## src/rtl/mc_pkg.sv

```systemverilog
// Shared encodings for the multi-cycle MIPS control sequencer: states, opcodes,
// datapath mux selects and the packed control word.
package mc_pkg;

    localparam int unsigned ST_W = 4;
    localparam int unsigned OP_W = 6;

    localparam logic [3:0] S_IDLE   = 4'd0;
    localparam logic [3:0] S_FETCH  = 4'd1;
    localparam logic [3:0] S_DECODE = 4'd2;
    localparam logic [3:0] S_MEMADR = 4'd3;
    localparam logic [3:0] S_MEMRD  = 4'd4;
    localparam logic [3:0] S_MEMWB  = 4'd5;
    localparam logic [3:0] S_MEMWR  = 4'd6;
    localparam logic [3:0] S_EXEC   = 4'd7;
    localparam logic [3:0] S_ALUWB  = 4'd8;
    localparam logic [3:0] S_BRANCH = 4'd9;
    localparam logic [3:0] S_ADDIEX = 4'd10;
    localparam logic [3:0] S_ADDIWB = 4'd11;
    localparam logic [3:0] S_JUMP   = 4'd12;
    localparam logic [3:0] S_TRAP   = 4'd13;

    localparam logic [5:0] OP_RTYPE = 6'h00;
    localparam logic [5:0] OP_LW    = 6'h23;
    localparam logic [5:0] OP_SW    = 6'h2B;
    localparam logic [5:0] OP_BEQ   = 6'h04;
    localparam logic [5:0] OP_ADDI  = 6'h08;
    localparam logic [5:0] OP_J     = 6'h02;

    localparam logic [1:0] ALU_ADD   = 2'd0;
    localparam logic [1:0] ALU_SUB   = 2'd1;
    localparam logic [1:0] ALU_FUNCT = 2'd2;

    localparam logic [1:0] ASB_B       = 2'd0;
    localparam logic [1:0] ASB_FOUR    = 2'd1;
    localparam logic [1:0] ASB_IMM     = 2'd2;
    localparam logic [1:0] ASB_IMM_SL2 = 2'd3;

    localparam logic [1:0] PCS_ALU    = 2'd0;
    localparam logic [1:0] PCS_ALUOUT = 2'd1;
    localparam logic [1:0] PCS_JUMP   = 2'd2;

    typedef struct packed {
        logic       mem_req;
        logic       mem_we;
        logic       iord;
        logic       ir_write;
        logic       mdr_write;
        logic       ab_write;
        logic       aluout_write;
        logic       pc_write;
        logic       pc_write_cond;
        logic       reg_write;
        logic       reg_dst;
        logic       mem_to_reg;
        logic       alu_src_a;
        logic [1:0] alu_src_b;
        logic [1:0] alu_op;
        logic [1:0] pc_src;
    } ctrl_t;

endpackage

```

## src/rtl/mc_ctrl_decode.sv

```systemverilog
// State-to-control-word decoder. Moore from state, except the FETCH/MEMRD
// holding-register and PC strobes, which are qualified by mem_ready.
module mc_ctrl_decode
    import mc_pkg::*;
(
    input  logic [ST_W-1:0] state,
    input  logic            mem_ready,
    output ctrl_t           ctrl_c
);

    always_comb begin
        ctrl_c = '0;
        case (state)
            S_FETCH: begin
                ctrl_c.mem_req   = 1'b1;
                ctrl_c.alu_src_b = ASB_FOUR;
                ctrl_c.alu_op    = ALU_ADD;
                ctrl_c.pc_src    = PCS_ALU;
                ctrl_c.ir_write  = mem_ready;
                ctrl_c.pc_write  = mem_ready;
            end
            S_DECODE: begin
                ctrl_c.ab_write     = 1'b1;
                ctrl_c.aluout_write = 1'b1;
                ctrl_c.alu_src_b    = ASB_IMM_SL2;
                ctrl_c.alu_op       = ALU_ADD;
            end
            S_MEMADR, S_ADDIEX: begin
                ctrl_c.alu_src_a    = 1'b1;
                ctrl_c.alu_src_b    = ASB_IMM;
                ctrl_c.alu_op       = ALU_ADD;
                ctrl_c.aluout_write = 1'b1;
            end
            S_MEMRD: begin
                ctrl_c.mem_req   = 1'b1;
                ctrl_c.iord      = 1'b1;
                ctrl_c.mdr_write = mem_ready;
            end
            S_MEMWB: begin
                ctrl_c.reg_write  = 1'b1;
                ctrl_c.mem_to_reg = 1'b1;
            end
            S_MEMWR: begin
                ctrl_c.mem_req = 1'b1;
                ctrl_c.mem_we  = 1'b1;
                ctrl_c.iord    = 1'b1;
            end
            S_EXEC: begin
                ctrl_c.alu_src_a    = 1'b1;
                ctrl_c.alu_src_b    = ASB_B;
                ctrl_c.alu_op       = ALU_FUNCT;
                ctrl_c.aluout_write = 1'b1;
            end
            S_ALUWB: begin
                ctrl_c.reg_write = 1'b1;
                ctrl_c.reg_dst   = 1'b1;
            end
            S_BRANCH: begin
                ctrl_c.alu_src_a     = 1'b1;
                ctrl_c.alu_src_b     = ASB_B;
                ctrl_c.alu_op        = ALU_SUB;
                ctrl_c.pc_write_cond = 1'b1;
                ctrl_c.pc_src        = PCS_ALUOUT;
            end
            S_ADDIWB: begin
                ctrl_c.reg_write = 1'b1;
            end
            S_JUMP: begin
                ctrl_c.pc_write = 1'b1;
                ctrl_c.pc_src   = PCS_JUMP;
            end
            default: ctrl_c = '0;
        endcase
    end

endmodule

```

## src/rtl/mc_control_fsm.sv

```systemverilog
// Multi-cycle MIPS control sequencer: state register and next-state logic.
// Optional ILLEGAL_OP_TRAP_EN parks unknown opcodes in TRAP and adds illegal_op.
module mc_control_fsm
    import mc_pkg::*;
#(
    parameter int unsigned OPW = 6,
    parameter int unsigned STW = 4
) (
    input  logic           clk,
    input  logic           reset_n,
    input  logic [OPW-1:0] opcode,
    input  logic           mem_ready,
    output logic           mem_req,
    output logic           mem_we,
    output logic           iord,
    output logic           ir_write,
    output logic           mdr_write,
    output logic           ab_write,
    output logic           aluout_write,
    output logic           pc_write,
    output logic           pc_write_cond,
    output logic           reg_write,
    output logic           reg_dst,
    output logic           mem_to_reg,
    output logic           alu_src_a,
    output logic [1:0]     alu_src_b,
    output logic [1:0]     alu_op,
    output logic [1:0]     pc_src,
`ifdef ILLEGAL_OP_TRAP_EN
    output logic           illegal_op,
`endif
    output logic [STW-1:0] state
);

    logic [ST_W-1:0] state_q;
    logic [ST_W-1:0] state_d;
    ctrl_t           ctrl_c;

    logic is_rtype, is_lw, is_sw, is_beq, is_addi, is_j;

    assign is_rtype = (opcode == OPW'(OP_RTYPE));
    assign is_lw    = (opcode == OPW'(OP_LW));
    assign is_sw    = (opcode == OPW'(OP_SW));
    assign is_beq   = (opcode == OPW'(OP_BEQ));
    assign is_addi  = (opcode == OPW'(OP_ADDI));
    assign is_j     = (opcode == OPW'(OP_J));

    always_ff @(posedge clk or negedge reset_n) begin
        if (!reset_n) state_q <= S_IDLE;
        else          state_q <= state_d;
    end

    always_comb begin
        state_d = state_q;
        case (state_q)
            S_IDLE:   state_d = S_FETCH;
            S_FETCH:  if (mem_ready) state_d = S_DECODE;
            S_DECODE: begin
                if (is_rtype)            state_d = S_EXEC;
                else if (is_lw || is_sw) state_d = S_MEMADR;
                else if (is_beq)         state_d = S_BRANCH;
                else if (is_addi)        state_d = S_ADDIEX;
                else if (is_j)           state_d = S_JUMP;
`ifdef ILLEGAL_OP_TRAP_EN
                else                     state_d = S_TRAP;
`else
                else                     state_d = S_FETCH;
`endif
            end
            S_MEMADR: state_d = is_lw ? S_MEMRD : S_MEMWR;
            S_MEMRD:  if (mem_ready) state_d = S_MEMWB;
            S_MEMWB:  state_d = S_FETCH;
            S_MEMWR:  if (mem_ready) state_d = S_FETCH;
            S_EXEC:   state_d = S_ALUWB;
            S_ALUWB:  state_d = S_FETCH;
            S_BRANCH: state_d = S_FETCH;
            S_ADDIEX: state_d = S_ADDIWB;
            S_ADDIWB: state_d = S_FETCH;
            S_JUMP:   state_d = S_FETCH;
`ifdef ILLEGAL_OP_TRAP_EN
            S_TRAP:   state_d = S_TRAP;
`endif
            default:  state_d = S_FETCH;
        endcase
    end

    mc_ctrl_decode u_decode (
        .state     (state_q),
        .mem_ready (mem_ready),
        .ctrl_c    (ctrl_c)
    );

    assign mem_req       = ctrl_c.mem_req;
    assign mem_we        = ctrl_c.mem_we;
    assign iord          = ctrl_c.iord;
    assign ir_write      = ctrl_c.ir_write;
    assign mdr_write     = ctrl_c.mdr_write;
    assign ab_write      = ctrl_c.ab_write;
    assign aluout_write  = ctrl_c.aluout_write;
    assign pc_write      = ctrl_c.pc_write;
    assign pc_write_cond = ctrl_c.pc_write_cond;
    assign reg_write     = ctrl_c.reg_write;
    assign reg_dst       = ctrl_c.reg_dst;
    assign mem_to_reg    = ctrl_c.mem_to_reg;
    assign alu_src_a     = ctrl_c.alu_src_a;
    assign alu_src_b     = ctrl_c.alu_src_b;
    assign alu_op        = ctrl_c.alu_op;
    assign pc_src        = ctrl_c.pc_src;
    assign state         = STW'(state_q);

`ifdef ILLEGAL_OP_TRAP_EN
    assign illegal_op = (state_q == S_TRAP);
`endif

endmodule

```

## config.mk

```make
export PLATFORM = asap7
export DESIGN_NAME = mc_control_fsm
export DESIGN_NICKNAME = d
export VERILOG_FILES = /design/src/rtl/mc_pkg.sv /design/src/rtl/mc_ctrl_decode.sv /design/src/rtl/mc_control_fsm.sv
export SDC_FILE = /design/constraint.sdc
export NUM_CORES = 1
export LEC_CHECK = 0
export BUFFER_PORTS_ARGS = -buffer_cell BUFx2_ASAP7_75t_R
export CORE_MARGIN = 1
export CORE_UTILIZATION = 43
export CORNER = BC
export CTS_BUF_LIST = BUFx8_ASAP7_75t_R
export CTS_CLUSTER_DIAMETER = 50
export DETAILED_ROUTE_END_ITERATION = 6
export HOLD_SLACK_MARGIN = 12.0
export PLACE_DENSITY_LB_ADDON = 0.1
export SKIP_CTS_REPAIR_TIMING = 1
export SLEW_MARGIN = 20
export SYNTH_ARGS = -nofsm -noshare
export SYNTH_HDL_FRONTEND = slang
export SYNTH_SLANG_ARGS = --single-unit
```

## constraint.sdc

```tcl
# times in ps, capacitances in fF
create_clock -name clk -period 170 [get_ports clk]
set_input_delay 8.5 -clock clk [delete_from_list [all_inputs] [get_ports clk]]
set_output_delay 8.5 -clock clk [all_outputs]
set_load 0.5 [all_outputs]
```

==> results of run 1 <==
synthesized netlist by cell type, drive strengths merged:
cell type,n
XNOR2,1
AND5,2
BUF,7
OA21,6
INV,8
AO221,1
OR3,2
AND3,10
NAND2,3
AND2,8
OAI21,1
XOR2,1
NAND3,1
AND4,1
TIEHI,1
OR2,4
OR4,4
NOR2,1
DFFASRHQN,4
OR5,1
AO32,2
AO21,7
routing by layer:
layer	share of wire	up-vias	track usage
M2	0.33	483	0.1384
M5	0.084	0	0.05318
M7	0	-	0
M1	-	367	-
M3	0.50	66	0.1179
M6	0	0	0
M4	0.088	26	0.01837
final cells by class:
type / instances / area, µm²
clock buffers: 3 / 0.5249
multi-input cells: 56 / 5.876
tie cells: 4 / 0.1750
inverters: 8 / 0.4666
fillers: 106 / 3.558
flip-flops and latches: 4 / 1.516
repair buffers: 53 / 4.505
well taps: 30 / 0.8748
layout by cell type, fill, tap and decap left out, types with 2 or more instances in the layout:
cell type / n
BUFx6f_ASAP7_75t_R: 4
BUFx3_ASAP7_75t_R: 21
AND2x2_ASAP7_75t_R: 4
BUFx2_ASAP7_75t_R: 27
AO32x1_ASAP7_75t_R: 2
OR4x1_ASAP7_75t_R: 4
AND5x1_ASAP7_75t_R: 2
INVx1_ASAP7_75t_R: 5
OR2x2_ASAP7_75t_R: 4
AO21x1_ASAP7_75t_R: 6
DFFASRHQNx1_ASAP7_75t_R: 4
OR3x1_ASAP7_75t_R: 2
AND3x1_ASAP7_75t_R: 9
OA21x2_ASAP7_75t_R: 6
AND2x4_ASAP7_75t_R: 4
BUFx8_ASAP7_75t_R: 3
NAND2x1_ASAP7_75t_R: 3
TIEHIx1_ASAP7_75t_R: 4
tightest hold or removal path: cells and delay by family:
family / cells / cell delay (ps)
AO/OA/AOI/OAI: 2 / 21
buffers and inverters: 1 / 13
AND/OR/NAND/NOR: 1 / 13
power breakdown:
| part | switching (mW) | internal (mW) | leakage, nW |
|---|---|---|---|
| Combinational | 0.235 | 0.353 | 8.56 |
| Sequential | 0.0106 | 0.0582 | 0.451 |
| Clock | 0.0163 | 0.0792 | 0.457 |
how the worst min path moves through the flow:
stage               endpoint
floorplan           state[0]
global placement    state[3]
detailed placement  state[2]
CTS                 state[2]
global route        state[3]
finish              state[3]
kinds of logic after synthesis:
family / Yosys count
other: 1
buffers and inverters: 15
AND/OR/NAND/NOR: 37
XOR/XNOR: 2
AO/OA/AOI/OAI: 17
flip-flops: 4
per-stage QoR:
step / setup TNS (ps) / setup slack, ps / total power, mW / instances / area (µm²)
5_1_grt: -93.64 / -13.83 / 0.7752 / 158 / 13.94
6_report: -55.18 / -10.43 / 0.7522 / 158 / 13.94
3_5_place_dp: 0 / 5.782 / 0.5361 / 140 / 11.47
2_1_floorplan: 0 / 7.436 / 0.4034 / 79 / 8.340
4_1_cts: -81.38 / -13.67 / 0.6327 / 143 / 12.00
3_3_place_gp: 0 / 4.290 / 0.5352 / 140 / 11.47
==> impl_summary.log, run 1 <==
[metrics] count of pins over their slew limit: 0
[metrics] largest delay contributor family on the critical path: simple AND/OR/NAND/NOR gates
[metrics] combinational family with the most area after synthesis: simple AND/OR/NAND/NOR gates
[metrics] buffers from clock root to sink, at most: 2
[metrics] flip-flop count of the largest register after layout: 4
[metrics] area share of xor/xnor cells in the synthesized design: 0.03908
[metrics] cell-by-cell listing of the critical path: BUFx6f > AND2x4 > AND3x4 > AND2x4 > OR2x2 > BUFx3
[metrics] global-route wire length before repair: 352 µm
[metrics] routed via count: 942
[metrics] total power density per cell area: 53960 mW/mm²
[metrics] placed wire-length estimate after detailed placement: 173.9 µm
[metrics] Max Freq: 5542 MHz
[metrics] data arrival time of the critical path: 172 ps
[metrics] nature of the critical path startpoint: flop
[metrics] post-synth top area cell: DFFASRHQNx1_ASAP7_75t_R
[metrics] slack of the worst reg-to-reg path: 1 ps
[metrics] post-DR wirelength/cell: 1.513 µm
[metrics] global-route usage over all layers: 0.06606
[metrics] worst r2r path cells: 7
[metrics] 1st-iter DRT viols: 16
[metrics] post-synthesis instance area: 8.209 µm²
[metrics] initial standard-cell utilization of the core: 0.4692
[metrics] n_diodes: 0
[metrics] CP Data Required Time: 162 ps
[metrics] CP Buf/Inv Count: 2
[metrics] run status: complete, but fails checks
[metrics] Warnings, synthesis: 1
[metrics] area delta synth->final: 69.80%
[metrics] total clock buffers created by CTS: 3
[metrics] leakage power summed over all cells: 9.467 nW
[metrics] Worst setup startpoint: state[1]
[metrics] depth of the CTS H-tree: 1
[metrics] number of DRC violations after detailed routing: 0
[metrics] Hold Path Class: primary input to flop
[metrics] end of the critical path: pc_write
[metrics] Worst Slack Setup Final: -10.43 ps
[metrics] Slowest cell on crit path: DFFASRHQNx1_ASAP7_75t_R
[metrics] grt total ovfl: 0
[metrics] Final Setup Violations: 11
[metrics] largest fanout on the critical path: 5
[metrics] Detailed Route WL: 239 µm
[metrics] failing checks: negative setup slack
[metrics] area of the die: 40.56 µm²
[metrics] most frequent CP cell: AND2x4_ASAP7_75t_R
[metrics] post-layout util: 0.7967
[metrics] CTS tree: done
[metrics] width of the chip: 6.369 µm
[metrics] kind of capture point of the worst setup path: primary output
[metrics] RR Startpoint: state[2]
[metrics] length of the first detailed-routing pass in iterations: 3
[metrics] Min-Delay Startpoint: opcode[3]
[metrics] share of the synthesized area in compound gates (AO/OA/AOI/OAI): 0.2114
[metrics] clock period minus worst slack: 180.4 ps
[metrics] pin count of the biggest net entering global routing: 14
[metrics] vertical extent of the die: 6.369 µm
[metrics] Clock transition at path regs: 7 ps
[metrics] worst hold slack after final layout: 14.42 ps
[metrics] M4 wire length: 21 µm
[metrics] ranking of synthesized cells by area: DFFASRHQNx1_ASAP7_75t_R (18%), AND3x1_ASAP7_75t_R (11%), AND2x2_ASAP7_75t_R (8.5%), OA21x2_ASAP7_75t_R (7.5%), AO21x1_ASAP7_75t_R (6.4%)
[metrics] number of maximum-capacitance violations: 0
[metrics] RSZ-0062 raised after global routing: yes
[metrics] area share of fa/ha/maj cells after synthesis: 0
[metrics] CP Class: flop to primary output
[metrics] number of hold violations in the final report: 0
[metrics] later-pin clock latency in the skew report: 30 ps
[metrics] Top Ports: 32
[metrics] synthesized netlist cell count: 76
[metrics] top cell type's share of synthesized area: 0.1847
[metrics] proportion of layout cells with a drive suffix above 1: 0.6328
[metrics] post-synthesis simple-gate area fraction: 0.4227
[metrics] reg2reg end: state[2]
[metrics] post-synthesis area per instance: 0.1080 µm²
[metrics] distinct cell type count after synthesis: 27
[metrics] clock root buffer: BUFx8_ASAP7_75t_R
[metrics] skew final: 0.3754 ps
[metrics] fin crit share: 1.061
[metrics] Synth Register Bits: 4
[metrics] gp weighted congestion: 0.4910
[metrics] sink count of the clock tree: 4
[metrics] drt via density: 5.962
[metrics] post-route ant nets: 0
[metrics] worst relative slew slack: 0.8932
[metrics] final net count: 139
[metrics] crit-path max cell delay: 45 ps
[metrics] via count of the first global-routing pass: 864
[metrics] number of buffers added on ports: 31
[metrics] share of synthesized area occupied by flip-flops and latches: 0.1847
[metrics] peak supply drop: 14.12 mV
[metrics] cell row count: 15
[metrics] total M3 wirelength after detailed routing: 119 µm
[metrics] Min-Delay Path Depth: 4
[metrics] slew at the pin closest to its max-slew limit: 34.16 ps
[metrics] cell depth of the worst setup path: 6
[metrics] wl on M2: 78 µm
[metrics] area inside the core boundary: 17.50 µm²
No activity file was read; power rests on OpenSTA's default activity.
==> inputs of run 2 (changes only) <==
clock period = 160 ps   (was 170 ps; I/O delays follow)
==> impl_summary.log, run 2 (synthesized netlist as in run 1, its figures left out) <==
[metrics] run status: complete, but fails checks (unchanged)
[metrics] failing checks: negative setup slack (unchanged)
[metrics] Top Ports: 32 (unchanged)
[metrics] number of DRC violations after detailed routing: 0 (unchanged)
[metrics] global-route wire length before repair: 350 µm (was 352 µm)
[metrics] CP Class: flop to primary output (unchanged)
[metrics] clock root buffer: BUFx8_ASAP7_75t_R (unchanged)
[metrics] Detailed Route WL: 224 µm (was 239 µm)
[metrics] total area of multi-input combinational cells: 5.642 µm² (was 5.876 µm²)
[metrics] worst relative slew slack: 0.9027 (was 0.8932)
[metrics] final standard cell area without fillers: 13.79 µm² (was 13.94 µm²)
[metrics] data arrival time of the critical path: 172 ps (about the same)
[metrics] Final Setup Violations: 20 (was 11)
[metrics] number of standard cells in the final layout excluding fillers: 158 (unchanged)
[metrics] CP Buf/Inv Count: 2 (unchanged)
[metrics] total clock buffers created by CTS: 3 (unchanged)
[metrics] area of the die: 40.56 µm² (unchanged)
[metrics] 1st-iter DRT viols: 26 (was 16)
[metrics] cell row count: 15 (unchanged)
[metrics] later-pin clock latency in the skew report: 30 ps (about the same)
[metrics] clock period minus worst slack: 180.5 ps
[metrics] kind of capture point of the worst setup path: primary output (unchanged)
[metrics] number of hold violations in the final report: 0 (unchanged)
[metrics] depth of the CTS H-tree: 1 (unchanged)
[metrics] global-route usage over all layers: 0.06519 (was 0.06606)
[metrics] drt via density: 5.981 (was 5.962)
[metrics] via count of the first global-routing pass: 881 (was 864)
[metrics] slack of the worst reg-to-reg path: -15 ps (was 1 ps)
[metrics] CP Data Required Time: 152 ps (was 162 ps)
[metrics] skew final: 0.3824 ps (was 0.3754 ps)
[metrics] count of pins over their slew limit: 0 (unchanged)
[metrics] cell-by-cell listing of the critical path: AND2x2 > AND3x1 > BUFx3 > AND2x4 > OR2x2 > BUFx3 (was BUFx6f > AND2x4 > AND3x4 > AND2x4 > OR2x2 > BUFx3)
[metrics] Hold Path Class: primary input to flop (unchanged)
[metrics] most frequent CP cell: BUFx3_ASAP7_75t_R (was AND2x4_ASAP7_75t_R)
[metrics] grt total ovfl: 0 (unchanged)
[metrics] gp weighted congestion: 0.4868 (was 0.4910)
[metrics] placed wire-length estimate after detailed placement: 176.4 µm (was 173.9 µm)
[metrics] vertical extent of the die: 6.369 µm (unchanged)
[metrics] nature of the critical path startpoint: flop (unchanged)
[metrics] pin count of the biggest net entering global routing: 14 (unchanged)
[metrics] CTS tree: done (unchanged)
[metrics] final net count: 139 (unchanged)
[metrics] RSZ-0062 raised after global routing: yes (unchanged)
[metrics] peak supply drop: 16.33 mV (was 14.12 mV)
[metrics] number of maximum-capacitance violations: 0 (unchanged)
[metrics] largest fanout on the critical path: 4 (was 5)
[metrics] largest delay contributor family on the critical path: simple AND/OR/NAND/NOR gates (unchanged)
[metrics] number of buffers added on ports: 31 (unchanged)
[metrics] sink count of the clock tree: 4 (unchanged)
[metrics] fill cell total of the finished layout: 103 (was 106)
[metrics] slew at the pin closest to its max-slew limit: 31.13 ps (was 34.16 ps)
[metrics] most common cell after layout, fill and taps aside: BUFx2_ASAP7_75t_R (unchanged)
[metrics] area delta synth->final: 68.02% (was 69.80%)
[metrics] buffers from clock root to sink, at most: 2 (unchanged)
[metrics] flip-flop count of the largest register after layout: 4 (unchanged)
[metrics] proportion of layout cells with a drive suffix above 1: 0.6250 (was 0.6328)
[metrics] length of the first detailed-routing pass in iterations: 3 (unchanged)
[metrics] Max Freq: 5541 MHz
[metrics] area inside the core boundary: 17.50 µm² (unchanged)
[metrics] Worst Slack Setup Final: -20.48 ps (was -10.43 ps)
[metrics] Clock transition at path regs: 6 ps (was 7 ps)
[metrics] width of the chip: 6.369 µm (unchanged)
[metrics] routed via count: 945 (was 942)
[metrics] post-place instance area: 11.88 µm² (was 11.47 µm²)
[metrics] post-route ant nets: 0 (unchanged)
[metrics] total power density per cell area: 58320 mW/mm² (was 53960 mW/mm²)
[metrics] crit-path max cell delay: 49 ps (was 45 ps)
[metrics] leakage power summed over all cells: 9.273 nW (was 9.467 nW)
[metrics] highest-count cells in the layout ignoring fill and taps: BUFx2_ASAP7_75t_R (25), BUFx3_ASAP7_75t_R (22), AND3x1_ASAP7_75t_R (10) (was BUFx2_ASAP7_75t_R (27), BUFx3_ASAP7_75t_R (21), AND3x1_ASAP7_75t_R (9))
[metrics] post-DR wirelength/cell: 1.418 µm (was 1.513 µm)
[metrics] Sequential cell area: 1.516 µm² (unchanged)
[metrics] initial standard-cell utilization of the core: 0.4692 (unchanged)
[metrics] fin crit share: 1.128
[metrics] Slowest cell on crit path: DFFASRHQNx1_ASAP7_75t_R (unchanged)
[metrics] Post-Place Cells: 144 (was 140)
[metrics] post-layout util: 0.7883 (was 0.7967)
[metrics] n_diodes: 0 (unchanged)
-- run 2: worst reg2reg max path: cells and delay by family (launching register included) --
family / cells / stage delay, ps
AOI/OAI and AO/OA: 1 / 15
and+or+nand+nor: 2 / 51
DFF: 1 / 48
buffers and inverters: 4 / 56
-- run 2: final cells by class --
type,count,share of cell area
inverter,8,0.03383
clock buffer,3,0.03805
timing repair buffer,53,0.3330
tap,30,0.06342
sequential,4,0.1099
tie,4,0.01268
multi-input combinational,56,0.4091
-- run 2: power by group --
| group | internal, mW | leakage [nW] | switching, mW |
|---|---|---|---|
| sequential | 0.0619 | 0.451 | 0.0180 |
| combinational | 0.385 | 8.37 | 0.238 |
| clock | 0.0842 | 0.457 | 0.0168 |
| total | 0.531 | 9.27 | 0.273 |
-- run 2: path summary, 6_finish.rpt --
path                            from       end  cells past startpoint
max                         state[2]  pc_write                      6
min                        opcode[3]  state[3]                      4
max reg2reg                 state[2]  state[0]                      7
min reg2reg                 state[3]  state[0]                      2
max in group asynchronous    reset_n  state[3]                      5
min in group asynchronous    reset_n  state[2]                      5
-- run 2: routing by layer --
metal / part of all wire / global-route usage / wire length (µm) / up-vias
M6: 0 / 0 / 0 / 0
M4: 0.12 / 0.02449 / 26 / 25
M3: 0.48 / 0.1241 / 107 / 77
M1: - / - / - / 367
M7: 0 / 0 / 0 / -
M5: 0.085 / 0.04171 / 19 / 0
M2: 0.32 / 0.1312 / 71 / 476
-- run 2: through the flow --
stage	hold slack (ps)	setup TNS [ps]	power (mW)	worst slack, ps
2_1_floorplan	-8.904	0	0.4345	0.8167
3_3_place_gp	6.292	-6.113	0.6030	-2.497
3_5_place_dp	5.714	-12.95	0.6068	-4.928
4_1_cts	-27.83	-256.7	0.7099	-36.29
5_1_grt	16.52	-346.5	0.8317	-25.26
6_report	14.87	-251.4	0.8044	-20.48
==> inputs of run 3 (changes only) <==
PLACE_DENSITY = 0.86   (was unset)
PLACE_DENSITY_LB_ADDON = unset   (was 0.1)
==> impl_summary.log, run 3 (synthesized netlist as in run 1, its figures left out) <==
[metrics] skew final: 0.6298 ps (was 0.3824 ps)
[metrics] area inside the core boundary: 17.50 µm² (unchanged)
[metrics] placed wire-length estimate after detailed placement: 183.7 µm (was 176.4 µm)
[metrics] total area of multi-input combinational cells: 5.701 µm² (was 5.642 µm²)
[metrics] depth of the CTS H-tree: 1 (unchanged)
[metrics] via count of the first global-routing pass: 842 (was 881)
[metrics] fill cell total of the finished layout: 88 (was 103)
[metrics] final standard cell area without fillers: 14.61 µm² (was 13.79 µm²)
[metrics] switching power total: 0.3016 mW (was 0.2732 mW)
[metrics] Int Pwr: 0.5770 mW (was 0.5312 mW)
[metrics] nature of the critical path startpoint: flop (unchanged)
[metrics] flip-flop count of the largest register after layout: 4 (unchanged)
[metrics] area delta synth->final: 77.97% (was 68.02%)
[metrics] Flop pwr share: 0.093 (was 0.099)
[metrics] 1st-iter DRT viols: 37 (was 26)
[metrics] wl on M2: 93 µm (was 71 µm)
[metrics] Worst Slack Setup Final: -27.86 ps (was -20.48 ps)
[metrics] number of hold violations in the final report: 0 (unchanged)
[metrics] Sequential cell area: 1.516 µm² (unchanged)
[metrics] clock period minus worst slack: 187.9 ps (was 180.5 ps)
[metrics] post-place instance area: 12.12 µm² (was 11.88 µm²)
[metrics] final net count: 146 (was 139)
[metrics] share of total power consumed by net switching: 0.3433 (was 0.3396)
[metrics] sink count of the clock tree: 4 (unchanged)
[metrics] width of the chip: 6.369 µm (unchanged)
[metrics] number of maximum-capacitance violations: 0 (unchanged)
[metrics] initial standard-cell utilization of the core: 0.4692 (unchanged)
[metrics] total M3 wirelength after detailed routing: 146 µm (was 107 µm)
[metrics] vertical extent of the die: 6.369 µm (unchanged)
[metrics] total clock buffers created by CTS: 3 (unchanged)
[metrics] power share of the clock group: 0.118 (was 0.125)
[metrics] fin crit share: 1.174 (was 1.128)
[metrics] global-route wire length before repair: 362 µm (was 350 µm)
[metrics] pin count of the biggest net entering global routing: 12 (was 14)
[metrics] gp weighted congestion: 0.4834 (was 0.4868)
[metrics] RSZ-0062 raised after global routing: yes (unchanged)
[metrics] post-route ant nets: 0 (unchanged)
[metrics] CTS tree: done (unchanged)
[metrics] number of DRC violations after detailed routing: 0 (unchanged)
[metrics] slew at the pin closest to its max-slew limit: 37.88 ps (was 31.13 ps)
[metrics] leakage power summed over all cells: 10.22 nW (was 9.273 nW)
[metrics] grt total ovfl: 0 (unchanged)
[metrics] cell row count: 15 (unchanged)
[metrics] Clock transition at path regs: 7 ps (was 6 ps)
[metrics] kind of capture point of the worst setup path: primary output (unchanged)
[metrics] data arrival time of the critical path: 180 ps (was 172 ps)
[metrics] global-route usage over all layers: 0.06800 (was 0.06519)
[metrics] count of pins over their slew limit: 0 (unchanged)
[metrics] worst relative slew slack: 0.8816 (was 0.9027)
[metrics] Hold Path Class: primary input to flop (unchanged)
[metrics] proportion of layout cells with a drive suffix above 1: 0.6444 (was 0.6250)
[metrics] routed via count: 983 (was 945)
[metrics] peak supply drop: 19.09 mV (was 16.33 mV)
[metrics] post-layout util: 0.8350 (was 0.7883)
[metrics] clock root buffer: BUFx8_ASAP7_75t_R (unchanged)
[metrics] CP Data Required Time: 152 ps (about the same)
[metrics] Setup Slack @ Placement: -3.874 ps (was -4.928 ps)
[metrics] Detailed Route WL: 285 µm (was 224 µm)
[metrics] Top Ports: 32 (unchanged)
[metrics] area of the die: 40.56 µm² (unchanged)
[metrics] highest-count cells in the layout ignoring fill and taps: BUFx3_ASAP7_75t_R (32), BUFx2_ASAP7_75t_R (21), AND3x1_ASAP7_75t_R (10) (was BUFx2_ASAP7_75t_R (25), BUFx3_ASAP7_75t_R (22), AND3x1_ASAP7_75t_R (10))
[metrics] CP Class: flop to primary output (unchanged)
[metrics] Final Setup Violations: 18 (was 20)
[metrics] buffers from clock root to sink, at most: 2 (unchanged)
[metrics] n_diodes: 0 (unchanged)
[metrics] run status: complete, but fails checks (unchanged)
[metrics] length of the first detailed-routing pass in iterations: 2 (was 3)
[metrics] most common cell after layout, fill and taps aside: BUFx3_ASAP7_75t_R (was BUFx2_ASAP7_75t_R)
[metrics] number of buffers added on ports: 31 (unchanged)
[metrics] total power density per cell area: 60140 mW/mm² (was 58320 mW/mm²)
[metrics] proportion of power drawn by combinational gates: 0.789 (was 0.775)
[metrics] post-DR wirelength/cell: 1.727 µm (was 1.418 µm)
[metrics] failing checks: negative setup slack (unchanged)
[metrics] later-pin clock latency in the skew report: 31 ps (was 30 ps)
[metrics] largest fanout on the critical path: 5 (was 4)
[metrics] drt via density: 5.958 (was 5.981)
[metrics] Max Freq: 5323 MHz (was 5541 MHz)
[metrics] M4 wire length: 32 µm (was 26 µm)
-- run 3: area by class of cell --
cell class                      instances  share of cell area
Multi-Input combinational cell         56              0.3902
Sequential cell                         4              0.1038
Timing Repair Buffer                   60              0.3663
Inverter                                8             0.03194
Tie cell                                4             0.01198
Clock buffer                            3             0.03593
Tap cell                               30             0.05988
-- run 3: worst paths after layout --
check	from	end	slack, ps	depth (start not counted)
min in group asynchronous	reset_n	state[2]	18	5
max	state[1]	pc_write	-28	6
min reg2reg	state[3]	state[0]	74	3
min	opcode[3]	state[3]	16	4
max in group asynchronous	reset_n	state[0]	131	5
max reg2reg	state[1]	state[1]	-14	6
-- run 3: critical path: stages (launching register included) --
cell and delay [ps]:
DFFASRHQNx1_ASAP7_75t_R 52, AND2x2_ASAP7_75t_R 23, AND3x1_ASAP7_75t_R 21, BUFx3_ASAP7_75t_R 15, AND2x4_ASAP7_75t_R 14, OR2x2_ASAP7_75t_R 13, BUFx3_ASAP7_75t_R 11
-- run 3: layer usage --
metal	vias to the layer above	track usage	part of all wire
M1	381	-	-
M2	501	0.1374	0.33
M3	86	0.1365	0.51
M4	15	0.02653	0.11
M5	0	0.03233	0.042
M6	0	0	0
M7	-	0	0
-- run 3: through the flow --
step | cells | power [mW] | hold WS [ps] | setup TNS [ps]
global placement | 146 | 0.6171 | 4.968 | -3.934
detailed placement | 146 | 0.6222 | 6.155 | -10.85
floorplan | 79 | 0.4345 | -8.904 | 0
finish | 165 | 0.8786 | 15.66 | -269.2
global route | 165 | 0.9015 | 16.27 | -322.9
CTS | 149 | 0.7279 | -27.90 | -247.2
-- run 3: power groups by stage --
| stage | Sequential (mW) | Clock (mW) | Combinational, mW |
|---|---|---|---|
| global route | 0.0822 | 0.106 | 0.714 |
| global placement | 0.0846 | 0 | 0.533 |
| floorplan | 0.0755 | 0 | 0.359 |
| finish | 0.0813 | 0.104 | 0.693 |
| detailed placement | 0.0855 | 0 | 0.537 |
| CTS | 0.0852 | 0.103 | 0.540 |
